==> config.mk <==
export PLATFORM = asap7
export DESIGN_NAME = mt32_gen
export DESIGN_NICKNAME = d
export VERILOG_FILES = /design/src/rtl/mt32_pkg.sv /design/src/rtl/mt32_temper.sv /design/src/rtl/mt32_gen.sv
export SDC_FILE = /design/constraint.sdc
export NUM_CORES = 1
export LEC_CHECK = 0
export BUFFER_PORTS_ARGS = -buffer_cell BUFx2_ASAP7_75t_R
export CAP_MARGIN = 20
export CORE_ASPECT_RATIO = 0.9
export CORE_UTILIZATION = 40
export CORNER = BC
export DETAILED_ROUTE_END_ITERATION = 16
export HOLD_SLACK_MARGIN = 3.0
export REMOVE_ABC_BUFFERS = 1
export SETUP_SLACK_MARGIN = 5.0
export SYNTH_ARGS = -nofsm -noshare
export SYNTH_HDL_FRONTEND = slang
export SYNTH_SLANG_ARGS = --single-unit
==> constraint.sdc <==
# times in ps, capacitances in fF
create_clock -name clk -period 250 [get_ports clk]
set_input_delay 37.5 -clock clk [delete_from_list [all_inputs] [get_ports clk]]
set_output_delay 37.5 -clock clk [all_outputs]
set_load 3 [all_outputs]
==> src/rtl/mt32_pkg.sv <==
// MT19937 constants, index helper and controller state encoding,
// shared by the generator and its tempering stage.
package mt32_pkg;

   localparam int N = 624;
   localparam int M = 397;

   localparam logic [31:0] MATRIX_A   = 32'h9908_B0DF;
   localparam logic [31:0] UPPER_MASK = 32'h8000_0000;
   localparam logic [31:0] TEMPER_B   = 32'h9D2C_5680;
   localparam logic [31:0] TEMPER_C   = 32'hEFC6_0000;

   localparam logic [9:0] IDX_LAST = 10'(N - 1);
   localparam logic [9:0] IDX_M    = 10'(M);

   typedef enum logic [2:0] {
      IDLE,
      PRIME,
      PH0,
      PH1,
      PH2,
      PH3
   } mt32_state_e;

   function automatic logic [9:0] idx_inc(input logic [9:0] x);
      return (x == IDX_LAST) ? 10'd0 : x + 10'd1;
   endfunction

endpackage

==> src/rtl/mt32_temper.sv <==
// MT19937 output tempering, purely combinational.
// Reused by every generator variant that shares the package.
module mt32_temper
   import mt32_pkg::*;
(
   input  logic [31:0] word,
   output logic [31:0] tempered
);

   logic [31:0] y1;
   logic [31:0] y2;
   logic [31:0] y3;

   assign y1       = word ^ (word >> 11);
   assign y2       = y1 ^ ((y1 << 7) & TEMPER_B);
   assign y3       = y2 ^ ((y2 << 15) & TEMPER_C);
   assign tempered = y3 ^ (y3 >> 18);

endmodule

==> src/rtl/mt32_gen.sv <==
// MT19937 generator: rewrites the external state RAM in place,
// one word every four cycles, with a valid/ready output slot.
module mt32_gen
   import mt32_pkg::*;
(
   input  logic        clk,
   input  logic        reset_n,
   input  logic        init,
   input  logic        start,
   output logic [9:0]  raddr,
   input  logic [31:0] rdata,
   output logic [9:0]  waddr,
   output logic        wen,
   output logic [31:0] wdata,
   output logic [31:0] rand_data,
   output logic        rand_valid,
   input  logic        rand_ready,
   output logic        busy
);

   mt32_state_e state;
   mt32_state_e state_n;

   logic [9:0]  i;
   logic [9:0]  k;
   logic [9:0]  j;
   logic [31:0] cur_reg;
   logic [31:0] next_reg;
   logic [31:0] twist_reg;
   logic        from_prime;

   logic [31:0] y;
   logic [31:0] mixed;
   logic [31:0] tempered;
   logic        slot_free;
   logic        advance;

   assign y = (cur_reg & UPPER_MASK) | (next_reg & ~UPPER_MASK);
   assign mixed = rdata ^ (y >> 1) ^ (y[0] ? MATRIX_A : 32'd0);

   assign slot_free = !rand_valid || rand_ready;
   assign advance   = (state == PH3) && slot_free && !init;
   assign busy      = (state != IDLE);

   mt32_temper u_temper (
      .word     (twist_reg),
      .tempered (tempered)
   );

   always_comb begin
      state_n = state;
      raddr   = 10'd0;
      waddr   = 10'd0;
      wen     = 1'b0;
      wdata   = 32'd0;
      case (state)
         IDLE:  if (start) state_n = PRIME;
         PRIME: state_n = PH0;
         PH0: begin
            raddr   = k;
            state_n = PH1;
         end
         PH1: begin
            raddr   = j;
            state_n = PH2;
         end
         PH2: begin
            wen     = 1'b1;
            waddr   = i;
            wdata   = mixed;
            state_n = PH3;
         end
         PH3:     if (slot_free) state_n = PH0;
         default: state_n = IDLE;
      endcase
      // re-seeding owns the RAM: never write behind the initializer
      if (init) begin
         state_n = IDLE;
         wen     = 1'b0;
      end
   end

   always_ff @(posedge clk or negedge reset_n) begin
      if (!reset_n) begin
         state      <= IDLE;
         i          <= 10'd0;
         k          <= 10'd1;
         j          <= IDX_M;
         cur_reg    <= 32'd0;
         next_reg   <= 32'd0;
         twist_reg  <= 32'd0;
         rand_data  <= 32'd0;
         rand_valid <= 1'b0;
         from_prime <= 1'b0;
      end else if (init) begin
         state      <= IDLE;
         i          <= 10'd0;
         k          <= 10'd1;
         j          <= IDX_M;
         rand_valid <= 1'b0;
         from_prime <= 1'b0;
      end else begin
         state      <= state_n;
         from_prime <= (state == PRIME);
         if (state == IDLE) begin
            i <= 10'd0;
            k <= 10'd1;
            j <= IDX_M;
         end
         // mt[0] arrives only once; later words inherit next_reg
         if (state == PH0 && from_prime) cur_reg <= rdata;
         if (state == PH1) next_reg <= rdata;
         if (state == PH2) twist_reg <= mixed;
         if (advance) begin
            rand_data  <= tempered;
            rand_valid <= 1'b1;
            cur_reg    <= next_reg;
            i          <= idx_inc(i);
            k          <= idx_inc(k);
            j          <= idx_inc(j);
         end else if (rand_valid && rand_ready) begin
            rand_valid <= 1'b0;
         end
      end
   end

endmodule

==> metrics.log, run 1 <==
INFO  metric run_status = complete, no violations
INFO  metric place.port_buffers = 123
INFO  metric finalWorstPathRequiredPeriod = 245 ps
INFO  metric grt_setup_unrepaired = yes
INFO  metric diodes = 0
INFO  metric buffers_plus_inverters_on_the_worst_setup_path = 3
INFO  metric floorplan.core_area = 267 um^2
INFO  metric fp.dieW = 19.4 um
INFO  metric effective_utilization_at_floorplan = 40.7%
INFO  metric cap_violations = 0
INFO  metric grt_start_max_net_pins = 70
INFO  metric critical_path.max_stage_delay = 50 ps
INFO  metric cts-htree-levels = 4
INFO  metric detailedRoute.firstPassIterationCount = 3
INFO  metric critPathTopFamily = buffers and inverters
INFO  metric post_syn_area = 109 um^2
INFO  metric final.hold.worst_slack = 6.35 ps
INFO  metric final_util = 52.7%
INFO  metric worstSetupEndpointType = output port
INFO  metric dp_hpwl = 1630 um
INFO  metric criticalPathCategory = reg -> out
INFO  metric synth.area.top_cells = DFFASRHQNx1, XNOR2x2, NOR2x1
INFO  metric first_global_vias = 6650
INFO  metric cts_root_buf = BUFx4
INFO  metric worstHoldPathCells = 3
INFO  metric clk_latency = 64 ps
INFO  metric worstReg2RegStart = state[1]$_DFFE_PN0P_
INFO  metric hold_path_end = next_reg[31]$_DFFE_PN0P_
INFO  metric cpMaxStageDelayCell = DFFASRHQNx1
INFO  metric grt_overflow = 0
INFO  metric clock-sinks = 132
INFO  metric clock_tree_from_tritoncts = built
INFO  metric top_level_ports = 124
INFO  metric wl_m2 = 1000 um
INFO  metric hold_crit_class = in -> reg
INFO  metric total_leakage_power = 0.0845 uW
INFO  metric ys_async_sr_fraction = 100%
INFO  metric ys_seq_elements = 132
INFO  metric grt_pass1_wl = 3490 um
INFO  metric m4RoutedLength = 171 um
INFO  metric die_h = 17.6 um
INFO  metric row_count = 57
INFO  metric timing.reg2reg.setup_slack = 19 ps
INFO  metric fillerInstances = 1409
INFO  metric num-nets-final = 1078
INFO  metric ys_types = 28
INFO  metric fin_cells = 1168
INFO  metric instance_area_after_placement = 125 um^2
INFO  metric place_ws = 12.5 ps
INFO  metric setup_viol = 0
INFO  metric tightestPinTransition = 114 ps
INFO  metric final_hold_vio_count = 0
INFO  metric synth.yosys.seq_area_share = 46.1%
INFO  metric hold_path.startpoint = rdata[31]
INFO  metric m3WireLength = 1080 um
INFO  metric synth_ff_type = DFFASRHQNx1
INFO  metric placed_instances = 1044
INFO  metric layout-drive-gt1-share = 43.9%
INFO  metric crit_path_frequent_cell = BUFx3
INFO  metric place_congestion = 0.551
INFO  metric achievable-frequency = 4080 MHz
INFO  metric overall_routing_resource_usage = 8.18%
INFO  metric postRouteAntennaNets = 0
INFO  metric post-synth-top-area-cell = DFFASRHQNx1
INFO  metric syn-instance-count = 707
INFO  metric synth.avg_cell_area = 0.154 um^2
INFO  metric worst-path-stages = 5
INFO  metric power_density = 32600 nW/um^2
INFO  metric clk_path_buf_depth = 2
INFO  metric timing.critical_path.arrival = 207 ps
INFO  metric crit_path_cell_trace = BUFx3, OR3x2, BUFx6f, NOR2x1, BUFx3
INFO  metric critical_path.startpoint_type = flop
INFO  metric wl = 2330 um
INFO  metric final_count_of_pins_violating_max_slew = 0
INFO  metric iteration_0_drc_count_of_the_detailed_router = 238
INFO  metric synth_top_area_share = 46.1%
INFO  metric tritoncts.num_buffers = 17
INFO  metric synth_warnings = 1
INFO  metric detail_route.drc_violations = 0
INFO  metric clk_transition_reported_paths = 11 ps
INFO  metric slew_headroom = 64.5%
INFO  metric syn2layout_area_growth = 29.5%
INFO  metric layout_commonest_cell = BUFx2
INFO  metric r2r-end = rand_data[28]$_DFFE_PN0P_
INFO  metric dieArea = 342 um^2
INFO  metric setup_slack = 5.09 ps
INFO  metric skew = 4.58 ps
INFO  metric layout_worst_path_cycle_share = 98.0%
INFO  metric timing.reg2reg.worst_path_depth = 7
INFO  metric vdd_drop_max = 0.0102 V
INFO  metric data_required_time_of_the_critical_path = 213 ps
INFO  metric layout.cells.most_common_list = BUFx2, DFFASRHQNx1, TIEHIx1, XNOR2x2, AO21x1
INFO  metric post-route-cell-area = 141 um^2
INFO  metric drt-vias-per-instance = 6.45
INFO  metric routed_wire_length_per_instance = 2.00 um
INFO  metric worstPathMaxFanout = 5
INFO  metric routed-via-count = 7532
power breakdown:
part           switching, uW  internal (uW)  total [uW]  leakage [uW]
registers                247           1040        1280        0.0150
clock network            349            523         872       0.00484
logic                    865           1560        2430        0.0646
metrics by stage:
step,TNS [ps],power (uW)
2_1_floorplan,-10764,3400
3_3_place_gp,0,3670
3_5_place_dp,0,3670
4_1_cts,0,4580
5_1_grt,-16.0,4730
6_report,0,4580
area by class of cell:
cell class	instances	area, um^2	share of cell area [%]
Clock inverter	9	0.773	0.550
Clock buffer	23	4.53	3.22
Sequential cell	132	50.0	35.6
Tap cell	114	3.32	2.36
Timing Repair Buffer	230	20.6	14.6
Inverter	43	1.98	1.41
Tie cell	132	5.77	4.11
Multi-Input combinational cell	485	53.6	38.1
Yosys cell counts, drive strengths merged (16+ instances only):
cell and number:
DFFASRHQN 132, XNOR2 92, AO21 79, NOR2 77
BUF 47, AND3 46, INV 43, OA21 39
NAND2 32, OAI21 22, OR3 20, OR2 18
XOR2 16
cell families (layout without fill, tap and decap cells):
logic type | Yosys count | count (layout) | share of synthesized area, %
AND/OR/NAND/NOR | 210 | 211 | 17.1
XOR/XNOR | 108 | 108 | 15.9
AO/OA/AOI/OAI | 166 | 166 | 15.5
other | 1 | 132 | 0.0403
buffers and inverters | 90 | 305 | 5.38
flip-flops | 132 | 132 | 46.1
per-layer routing:
metal,part of all wire [%],up-vias,GRT usage (%)
M7,0,-,0
M4,7.3,88,2.69
M5,3.1,0,2.02
M2,43,4232,20.8
M6,0,0,0
M3,46,365,14.9
M1,-,2847,-
timing repair:
action | 4_1_cts | 5_1_grt
setup endpoints to repair | 53 | 52
hold buffers | 65 | 4
resized for setup | 10 | 89
gates cloned | 1 | 4
setup buffers | 11 | 7
pin swaps | 2 | 7
endpoints found under the hold margin | 55 | 5
worst register-to-register path, delay by kind of cell, from the launching register on:
kind	cells	stage delay, ps
AND/OR/NAND/NOR	3	87
buffers and inverters	3	69
flip-flops	1	42
AO/OA/AOI/OAI	1	18
how the worst max path moves through the flow:
stage | endpoint | slack [ps] | from
after global placement | rand_data[1]$_DFFE_PN0P_ | 17 | state[1]$_DFFE_PN0P_
final | waddr[5] | 5 | state[2]$_DFFE_PN0P_
after floorplan | twist_reg[0]$_DFFE_PN0P_ | -154 | state[0]$_DFFE_PN0P_
after detailed placement | rand_data[28]$_DFFE_PN0P_ | 13 | state[1]$_DFFE_PN0P_
after CTS | waddr[5] | 3 | state[1]$_DFFE_PN0P_
after global routing | waddr[5] | -2 | state[2]$_DFFE_PN0P_
(Power assumes the default switching activity.)
==> run 2, diff against run 1 <==
Settings changed: CELL_PAD_IN_SITES_DETAIL_PLACEMENT from default to 0, CELL_PAD_IN_SITES_GLOBAL_PLACEMENT from default to 1, PLACE_DENSITY_LB_ADDON from default to 0.1.
==> run 2 against run 1 <==
Core utilization grew 0.18 points. Critical path depth grew 1. Count of clock-buffer cells in the layout fell by 1. Total power is 0.58% higher. Worst hold slack worse by 0.13 ps. Critical endpoint is now wen. Largest cell class unchanged. Largest power group unchanged.
==> metrics.log, run 2 (same netlist as run 1, synthesis figures left out) <==
INFO  metric grt_pass1_wl = 3810 um (+9.2%)
INFO  metric postRouteAntennaNets = 0 (unchanged)
INFO  metric place.port_buffers = 123 (unchanged)
INFO  metric diodes = 0 (unchanged)
INFO  metric grt_setup_unrepaired = yes
INFO  metric dp_hpwl = 1760 um (+8.3%)
INFO  metric finalPower = 4610 uW (+0.58%)
INFO  metric finalWorstPathRequiredPeriod = 246 ps (+0.964 ps)
INFO  metric timing.critical_path.arrival = 208 ps (about the same)
INFO  metric routed_wire_length_per_instance = 2.16 um (+8.2%)
INFO  metric clk_path_buf_depth = 2 (unchanged)
INFO  metric grt_overflow = 0 (unchanged)
INFO  metric first_global_vias = 7223 (+8.6%)
INFO  metric r2r-end = rand_data[11]$_DFFE_PN0P_
INFO  metric post-route-cell-area = 141 um^2 (+0.34%)
INFO  metric m4RoutedLength = 189 um (+11%)
INFO  metric final_util = 52.9% (+0.18 points)
INFO  metric cpMaxStageDelayCell = DFFASRHQNx1
INFO  metric routed-via-count = 7834 (+4.0%)
INFO  metric detailedRoute.firstPassIterationCount = 4 (+1)
INFO  metric dr.max_layer_used = M5
INFO  metric crit_path_cell_trace = BUFx3, INVx3, OR3x2, BUFx3, NOR2x2, BUFx6f
INFO  metric hold_path.startpoint = rdata[27]
INFO  metric cap_violations = 0 (unchanged)
INFO  metric cts_root_buf = BUFx4
INFO  metric slew_headroom = 62.6% (-1.9 points)
INFO  metric skew = 4.08 ps (-0.504 ps)
INFO  metric effective_utilization_at_floorplan = 40.7% (unchanged)
INFO  metric syn2layout_area_growth = 29.9%
INFO  metric layout-drive-gt1-share = 44.4% (+0.47 points)
INFO  metric achievable-frequency = 4070 MHz (-0.39%)
INFO  metric power_density = 32700 nW/um^2 (+0.23%)
INFO  metric total_leakage_power = 0.0849 uW (+0.46%)
INFO  metric place_congestion = 0.569 (+3.2%)
INFO  metric m3WireLength = 1180 um (+9.2%)
INFO  metric detail_route.drc_violations = 0 (unchanged)
INFO  metric wl_m2 = 1100 um (+9.1%)
INFO  metric clock-sinks = 132 (unchanged)
INFO  metric instance_area_after_placement = 126 um^2 (+0.23%)
INFO  metric die_h = 17.6 um (unchanged)
INFO  metric startpoint = state[0]$_DFFE_PN0P_
INFO  metric floorplan.core_area = 267 um^2 (unchanged)
INFO  metric tightestPinTransition = 120 ps (+5.99 ps)
INFO  metric seq_power_share = 27.9% (about the same)
INFO  metric drt-vias-per-instance = 6.66 (+3.2%)
INFO  metric clock_tree_from_tritoncts = built
INFO  metric clock_power_share = 18.9% (about the same)
INFO  metric setup_viol = 0 (unchanged)
INFO  metric final_hold_vio_count = 0 (unchanged)
INFO  metric critical_path.startpoint_type = flop
INFO  metric sw_frac_of_total = 32.1% (+0.19 points)
INFO  metric worstReg2RegStart = state[0]$_DFFE_PN0P_
INFO  metric tritoncts.num_buffers = 17 (unchanged)
INFO  metric wl = 2540 um (+9.0%)
INFO  metric crit_path_frequent_cell = BUFx3
INFO  metric final_count_of_pins_violating_max_slew = 0 (unchanged)
INFO  metric cell_internal_pwr = 3130 uW (+0.29%)
INFO  metric combinational_power_share = 53.2% (+0.2 points)
INFO  metric timing.reg2reg.worst_path_depth = 8 (+1)
INFO  metric timing.reg2reg.setup_slack = 13 ps (-6 ps)
INFO  metric data_required_time_of_the_critical_path = 213 ps (about the same)
INFO  metric iteration_0_drc_count_of_the_detailed_router = 144 (-39%)
INFO  metric hold_crit_class = in -> reg
INFO  metric run_status = complete, no violations
INFO  metric row_count = 57 (unchanged)
INFO  metric hold_path_end = next_reg[27]$_DFFE_PN0P_
INFO  metric layout_commonest_cell = BUFx2
INFO  metric dieArea = 342 um^2 (unchanged)
INFO  metric layout_worst_path_cycle_share = 98.3% (+0.39 points)
INFO  metric layout.cells.most_common_list = BUFx2, DFFASRHQNx1, TIEHIx1, XNOR2x2, BUFx3
INFO  metric vdd_drop_max = 0.00885 V (-14%)
INFO  metric worstHoldPathCells = 3 (unchanged)
INFO  metric final.hold.worst_slack = 6.23 ps (-0.125 ps)
INFO  metric worstSetupEndpointType = output port
INFO  metric fp.dieW = 19.4 um (unchanged)
INFO  metric cts-htree-levels = 4 (unchanged)
INFO  metric criticalPathCategory = reg -> out
INFO  metric overall_routing_resource_usage = 8.95% (+0.76 points)
INFO  metric worstPathMaxFanout = 3 (-2)
INFO  metric critical_path.max_stage_delay = 49 ps (about the same)
INFO  metric top_level_ports = 124 (unchanged)
INFO  metric grt_start_max_net_pins = 43 (-39%)
INFO  metric clk_latency = 63 ps (about the same)
INFO  metric num-nets-final = 1088 (+0.93%)
INFO  metric clk_transition_reported_paths = 11 ps (about the same)
INFO  metric net-switching-power = 1480 uW (+1.2%)
run 2: cell count changes in the layout (fill, tap and decap cells not counted), moves of 3 or more:
| cell | change |
|---|---|
| NOR2x1 | -3 |
| BUFx8 | -3 |
| BUFx3 | +12 |
| NOR2x2 | +3 |
| BUFx2 | -3 |
run 2: final cells by class:
class	count	area [um^2]
Clock buffer	22	4.48
Clock inverter	9	0.787
Tap cell	114	3.32
Multi-Input combinational cell	485	53.5
Inverter	43	1.98
Sequential cell	132	50.0
Timing Repair Buffer	240	21.2
Fill cell	1392	126
Tie cell	132	5.77
run 2: power groups by stage:
stage	logic, uW	registers, uW	clock network [uW]
5_1_grt	2530	1300	909
6_report	2450	1290	873
2_1_floorplan	2120	1290	0
4_1_cts	2440	1290	882
3_5_place_dp	2380	1310	0
3_3_place_gp	2370	1310	0
run 2: how the worst max path moves through the flow:
| stage | endpoint | slack [ps] | depth (start not counted) |
|---|---|---|---|
| finish | wen | 4 | 6 |
| global route | raddr[4] | -4 | 5 |
| CTS | raddr[4] | 3 | 5 |
| detailed placement | k[6]$_DFFE_PN0P_ | 28 | 5 |
| global placement | k[4]$_DFFE_PN0P_ | 32 | 5 |
| floorplan | twist_reg[0]$_DFFE_PN0P_ | -154 | 5 |
run 2: repair_timing:
action / 4_1_cts / 5_1_grt
endpoints found under the setup margin: 53 / 53
gates cloned: 3 / 4
setup buffers: 14 / 7
endpoints found under the hold margin: 67 / 7
hold buffers: 61 / 7
resized for setup: 39 / 62
pin swaps: 5 / 25
run 2: metrics by stage:
stage	TNS [ps]	setup WS, ps	std cells
floorplan	-10764	-154	791
global placement	0	32.2	1050
detailed placement	0	28.0	1050
CTS	0	3.39	1159
global route	-33.1	-4.46	1177
finish	0	4.13	1177
run 2: worst max-delay path, delay by kind of cell (launching register included):
kind          cells  cell delay (ps)
flops             1               49
buf+inv           4               56
simple gates      2               40
run 2: per-layer routing:
layer	GRT usage (%)	vias to the layer above
M4	2.73	83
M1	-	2866
M5	2.21	0
M7	0	-
M2	22.5	4489
M6	0	0
M3	16.7	396
==> run 3, diff against run 2 <==
Settings changed: CORE_MARGIN from default to 1, SYNTH_HIERARCHICAL from default to 1, SYNTH_MINIMUM_KEEP_SIZE from default to 0.
==> run 3 against run 2 <==
Sequential share of layout area down 0.63 points. Synthesized cell count increased by 4.4%. Cell count up 3.5%. Wire length down 6.8%. Synthesized area up 1.6%. Clock skew rose by 0.18 ps. Non-clock buffer count is 2 higher. Flip-flop and latch count unchanged.
==> metrics.log, run 3 <==
INFO  metric layout.cells.most_common_list = BUFx2, DFFASRHQNx1, TIEHIx1, AO21x1, INVx1
INFO  metric postRouteAntennaNets = 0 (unchanged)
INFO  metric timing.critical_path.arrival = 208 ps (about the same)
INFO  metric iteration_0_drc_count_of_the_detailed_router = 151 (+4.9%)
INFO  metric cap_violations = 0 (unchanged)
INFO  metric worstPathMaxFanout = 9 (+6)
INFO  metric synth.area.top_cells = DFFASRHQNx1, XNOR2x2, AO21x1
INFO  metric synth.top_cells.by_count = DFFASRHQNx1, AO21x1, INVx1
INFO  metric data_required_time_of_the_critical_path = 213 ps (about the same)
INFO  metric die_h = 17.8 um (+0.69%)
INFO  metric clk_transition_reported_paths = 11 ps (about the same)
INFO  metric effective_utilization_at_floorplan = 40.4% (-0.33 points)
INFO  metric instance_area_after_placement = 128 um^2 (+2.0%)
INFO  metric clock-sinks = 132 (unchanged)
INFO  metric place.port_buffers = 123 (unchanged)
INFO  metric synth_ff_type = DFFASRHQNx1
INFO  metric slew_headroom = 58.0% (-4.5 points)
INFO  metric fin_cells = 1218 (+3.5%)
INFO  metric total_leakage_power = 0.0878 uW (+3.4%)
INFO  metric detailedRoute.firstPassIterationCount = 4 (unchanged)
INFO  metric critical_path.startpoint_type = flop
INFO  metric row_count = 58 (+1.8%)
INFO  metric startpoint = state[1]$_DFFE_PN0P_
INFO  metric final_util = 52.6% (-0.30 points)
INFO  metric drt-vias-per-instance = 6.21 (-6.7%)
INFO  metric vdd_drop_max = 0.00906 V (+2.4%)
INFO  metric syn-instance-count = 738 (+4.4%)
INFO  metric post-route-cell-area = 144 um^2 (+1.8%)
INFO  metric setup_viol = 0 (unchanged)
INFO  metric top_level_ports = 124 (unchanged)
INFO  metric skew = 4.26 ps (+0.182 ps)
INFO  metric synth.yosys.seq_area_share = 45.4% (-0.71 points)
INFO  metric grt_setup_unrepaired = yes
INFO  metric synth_top_area_share = 45.4% (-0.71 points)
INFO  metric worstSetupEndpointType = output port
INFO  metric clk_path_buf_depth = 2 (unchanged)
INFO  metric cts_root_buf = BUFx4
INFO  metric hold_crit_class = in -> reg
INFO  metric r2r-end = i[5]$_DFFE_PN0P_
INFO  metric power_density = 30800 nW/um^2 (-5.8%)
INFO  metric ys_types = 36 (+29%)
INFO  metric criticalPathCategory = reg -> out
INFO  metric run_status = complete, no violations
INFO  metric detail_route.drc_violations = 0 (unchanged)
INFO  metric clock_tree_from_tritoncts = built
INFO  metric grt_pass1_wl = 3690 um (-3.2%)
INFO  metric overall_routing_resource_usage = 8.31% (-0.63 points)
INFO  metric layout_worst_path_cycle_share = 98.4% (about the same)
INFO  metric first_global_vias = 6948 (-3.8%)
INFO  metric final_hold_vio_count = 0 (unchanged)
INFO  metric worstReg2RegStart = state[2]$_DFFE_PN0P_
INFO  metric tightestPinTransition = 134 ps (+14.5 ps)
INFO  metric wl = 2370 um (-6.8%)
INFO  metric post_syn_area = 110 um^2 (+1.6%)
INFO  metric dp_hpwl = 1710 um (-3.0%)
INFO  metric clk_latency = 62 ps (about the same)
INFO  metric synth_warnings = 33 (+32)
INFO  metric grt_overflow = 0 (unchanged)
INFO  metric ys_seq_elements = 132 (unchanged)
INFO  metric place_congestion = 0.554 (-2.6%)
INFO  metric dieArea = 346 um^2 (+1.4%)
INFO  metric timing.reg2reg.worst_path_depth = 8 (unchanged)
INFO  metric num-nets-final = 1127 (+3.6%)
INFO  metric layout_commonest_cell = BUFx2
INFO  metric tritoncts.num_buffers = 17 (unchanged)
INFO  metric post-synth-top-area-cell = DFFASRHQNx1
INFO  metric cp-endpoint = raddr[4]
INFO  metric routed_wire_length_per_instance = 1.95 um (-9.9%)
INFO  metric floorplan.core_area = 273 um^2 (+2.4%)
INFO  metric cts-htree-levels = 4 (unchanged)
INFO  metric placed_instances = 1096 (+4.4%)
INFO  metric timing.reg2reg.setup_slack = 12 ps (-2 ps)
INFO  metric layout-drive-gt1-share = 43.6% (-0.85 points)
INFO  metric diodes = 0 (unchanged)
INFO  metric ys_async_sr_fraction = 100% (unchanged)
INFO  metric fp.dieW = 19.5 um (+0.69%)
INFO  metric finalWorstPathRequiredPeriod = 246 ps (+0.0790 ps)
INFO  metric grt_start_max_net_pins = 42 (-2.3%)
INFO  metric fillerInstances = 1535 (+10%)
INFO  metric syn2layout_area_growth = 30.2%
INFO  metric final_count_of_pins_violating_max_slew = 0 (unchanged)
INFO  metric routed-via-count = 7563 (-3.5%)
INFO  metric most_numerous_cell_in_the_yosys_netlist = DFFASRHQNx1
INFO  metric synth.avg_cell_area = 0.149 um^2 (-2.7%)
INFO  metric achievable-frequency = 4070 MHz (about the same)
## run 3: cell count changes after synthesis, moves of 11 or more
cell	before	now
OA21x2	39	7
OAI21x1	22	11
OR3x1	20	9
AO21x1	76	103
OR2x2	18	5
XNOR2x1	0	17
NAND2x1	32	16
AND3x1	46	11
OR4x1	4	15
AND2x2	9	77
INVx1	41	78
XNOR2x2	92	76
## run 3: cell type report
cell class	count	area, um^2	area share, %
clock buffers	20	3.85	2.68
well taps	116	3.38	2.36
multi-input cells	486	54.6	38.0
flip-flops and latches	132	50.0	34.8
inverters	79	3.54	2.47
clock inverters	11	0.933	0.650
tie cells	132	5.77	4.02
repair buffers	242	21.5	15.0
## run 3: layer usage
layer | vias to the layer above | track usage [%] | routed length (um)
M7 | - | 0 | 0
M4 | 80 | 2.21 | 152
M6 | 0 | 0 | 0
M5 | 0 | 1.90 | 56
M2 | 4252 | 21.1 | 1060
M1 | 2907 | - | -
M3 | 324 | 15.7 | 1100
## run 3: where the power goes
group,leakage [uW],switching [uW],internal [uW]
Sequential,0.0150,177,1010
Combinational,0.0685,958,1480
Clock,0.00432,350,452
Total,0.0878,1490,2940
## run 3: kinds of logic (layout without fill, tap and decap cells)
family	count (synthesis)	count (layout)	share of synthesized area [%]
flops	132	132	45.4
simple gates	225	226	18.5
compound gates	145	145	12.8
other cells	1	132	0.0397
buf+inv	120	352	6.31
xor+xnor	115	115	17.0
## run 3: worst min-delay path by stage
| stage | from | endpoint | cells past startpoint |
|---|---|---|---|
| 6_report | rdata[29] | next_reg[29]$_DFFE_PN0P_ | 3 |
| 5_1_grt | rdata[29] | next_reg[29]$_DFFE_PN0P_ | 3 |
| 4_1_cts | rdata[21] | next_reg[21]$_DFFE_PN0P_ | 3 |
| 3_5_place_dp | k[9]$_DFFE_PN0P_ | k[9]$_DFFE_PN0P_ | 1 |
| 3_3_place_gp | k[9]$_DFFE_PN0P_ | k[9]$_DFFE_PN0P_ | 1 |
| 2_1_floorplan | reset_n | j[0]$_DFFE_PN1P_ | 0 |
## run 3: per-stage QoR
| step | TNS, ps | power, uW | setup slack (ps) | hold WS (ps) |
|---|---|---|---|---|
| 2_1_floorplan | -475 | 3290 | -14.2 | 11.7 |
| 3_3_place_gp | 0 | 3580 | 28.9 | 40.3 |
| 3_5_place_dp | 0 | 3580 | 26.3 | 40.6 |
| 4_1_cts | 0 | 4420 | 3.60 | 3.06 |
| 5_1_grt | -10.3 | 4580 | -1.38 | 3.97 |
| 6_report | 0 | 4420 | 4.05 | 6.29 |
## run 3: what timing repair did
action | 4_1_cts | 5_1_grt
endpoints found under the hold margin | 64 | 1
setup endpoints to repair | 53 | 56
gates cloned | 2 | 2
setup buffers | 11 | 11
pin swaps | 4 | 9
gates resized for setup | 21 | 81
hold buffers | 64 | 1
## run 3: worst max-delay path, cell delays in order, from the launching register on
cell	delay, ps
DFFASRHQNx1	50
BUFx6f	20
OR3x1	24
BUFx6f	19
OAI22x1	11
BUFx3	18
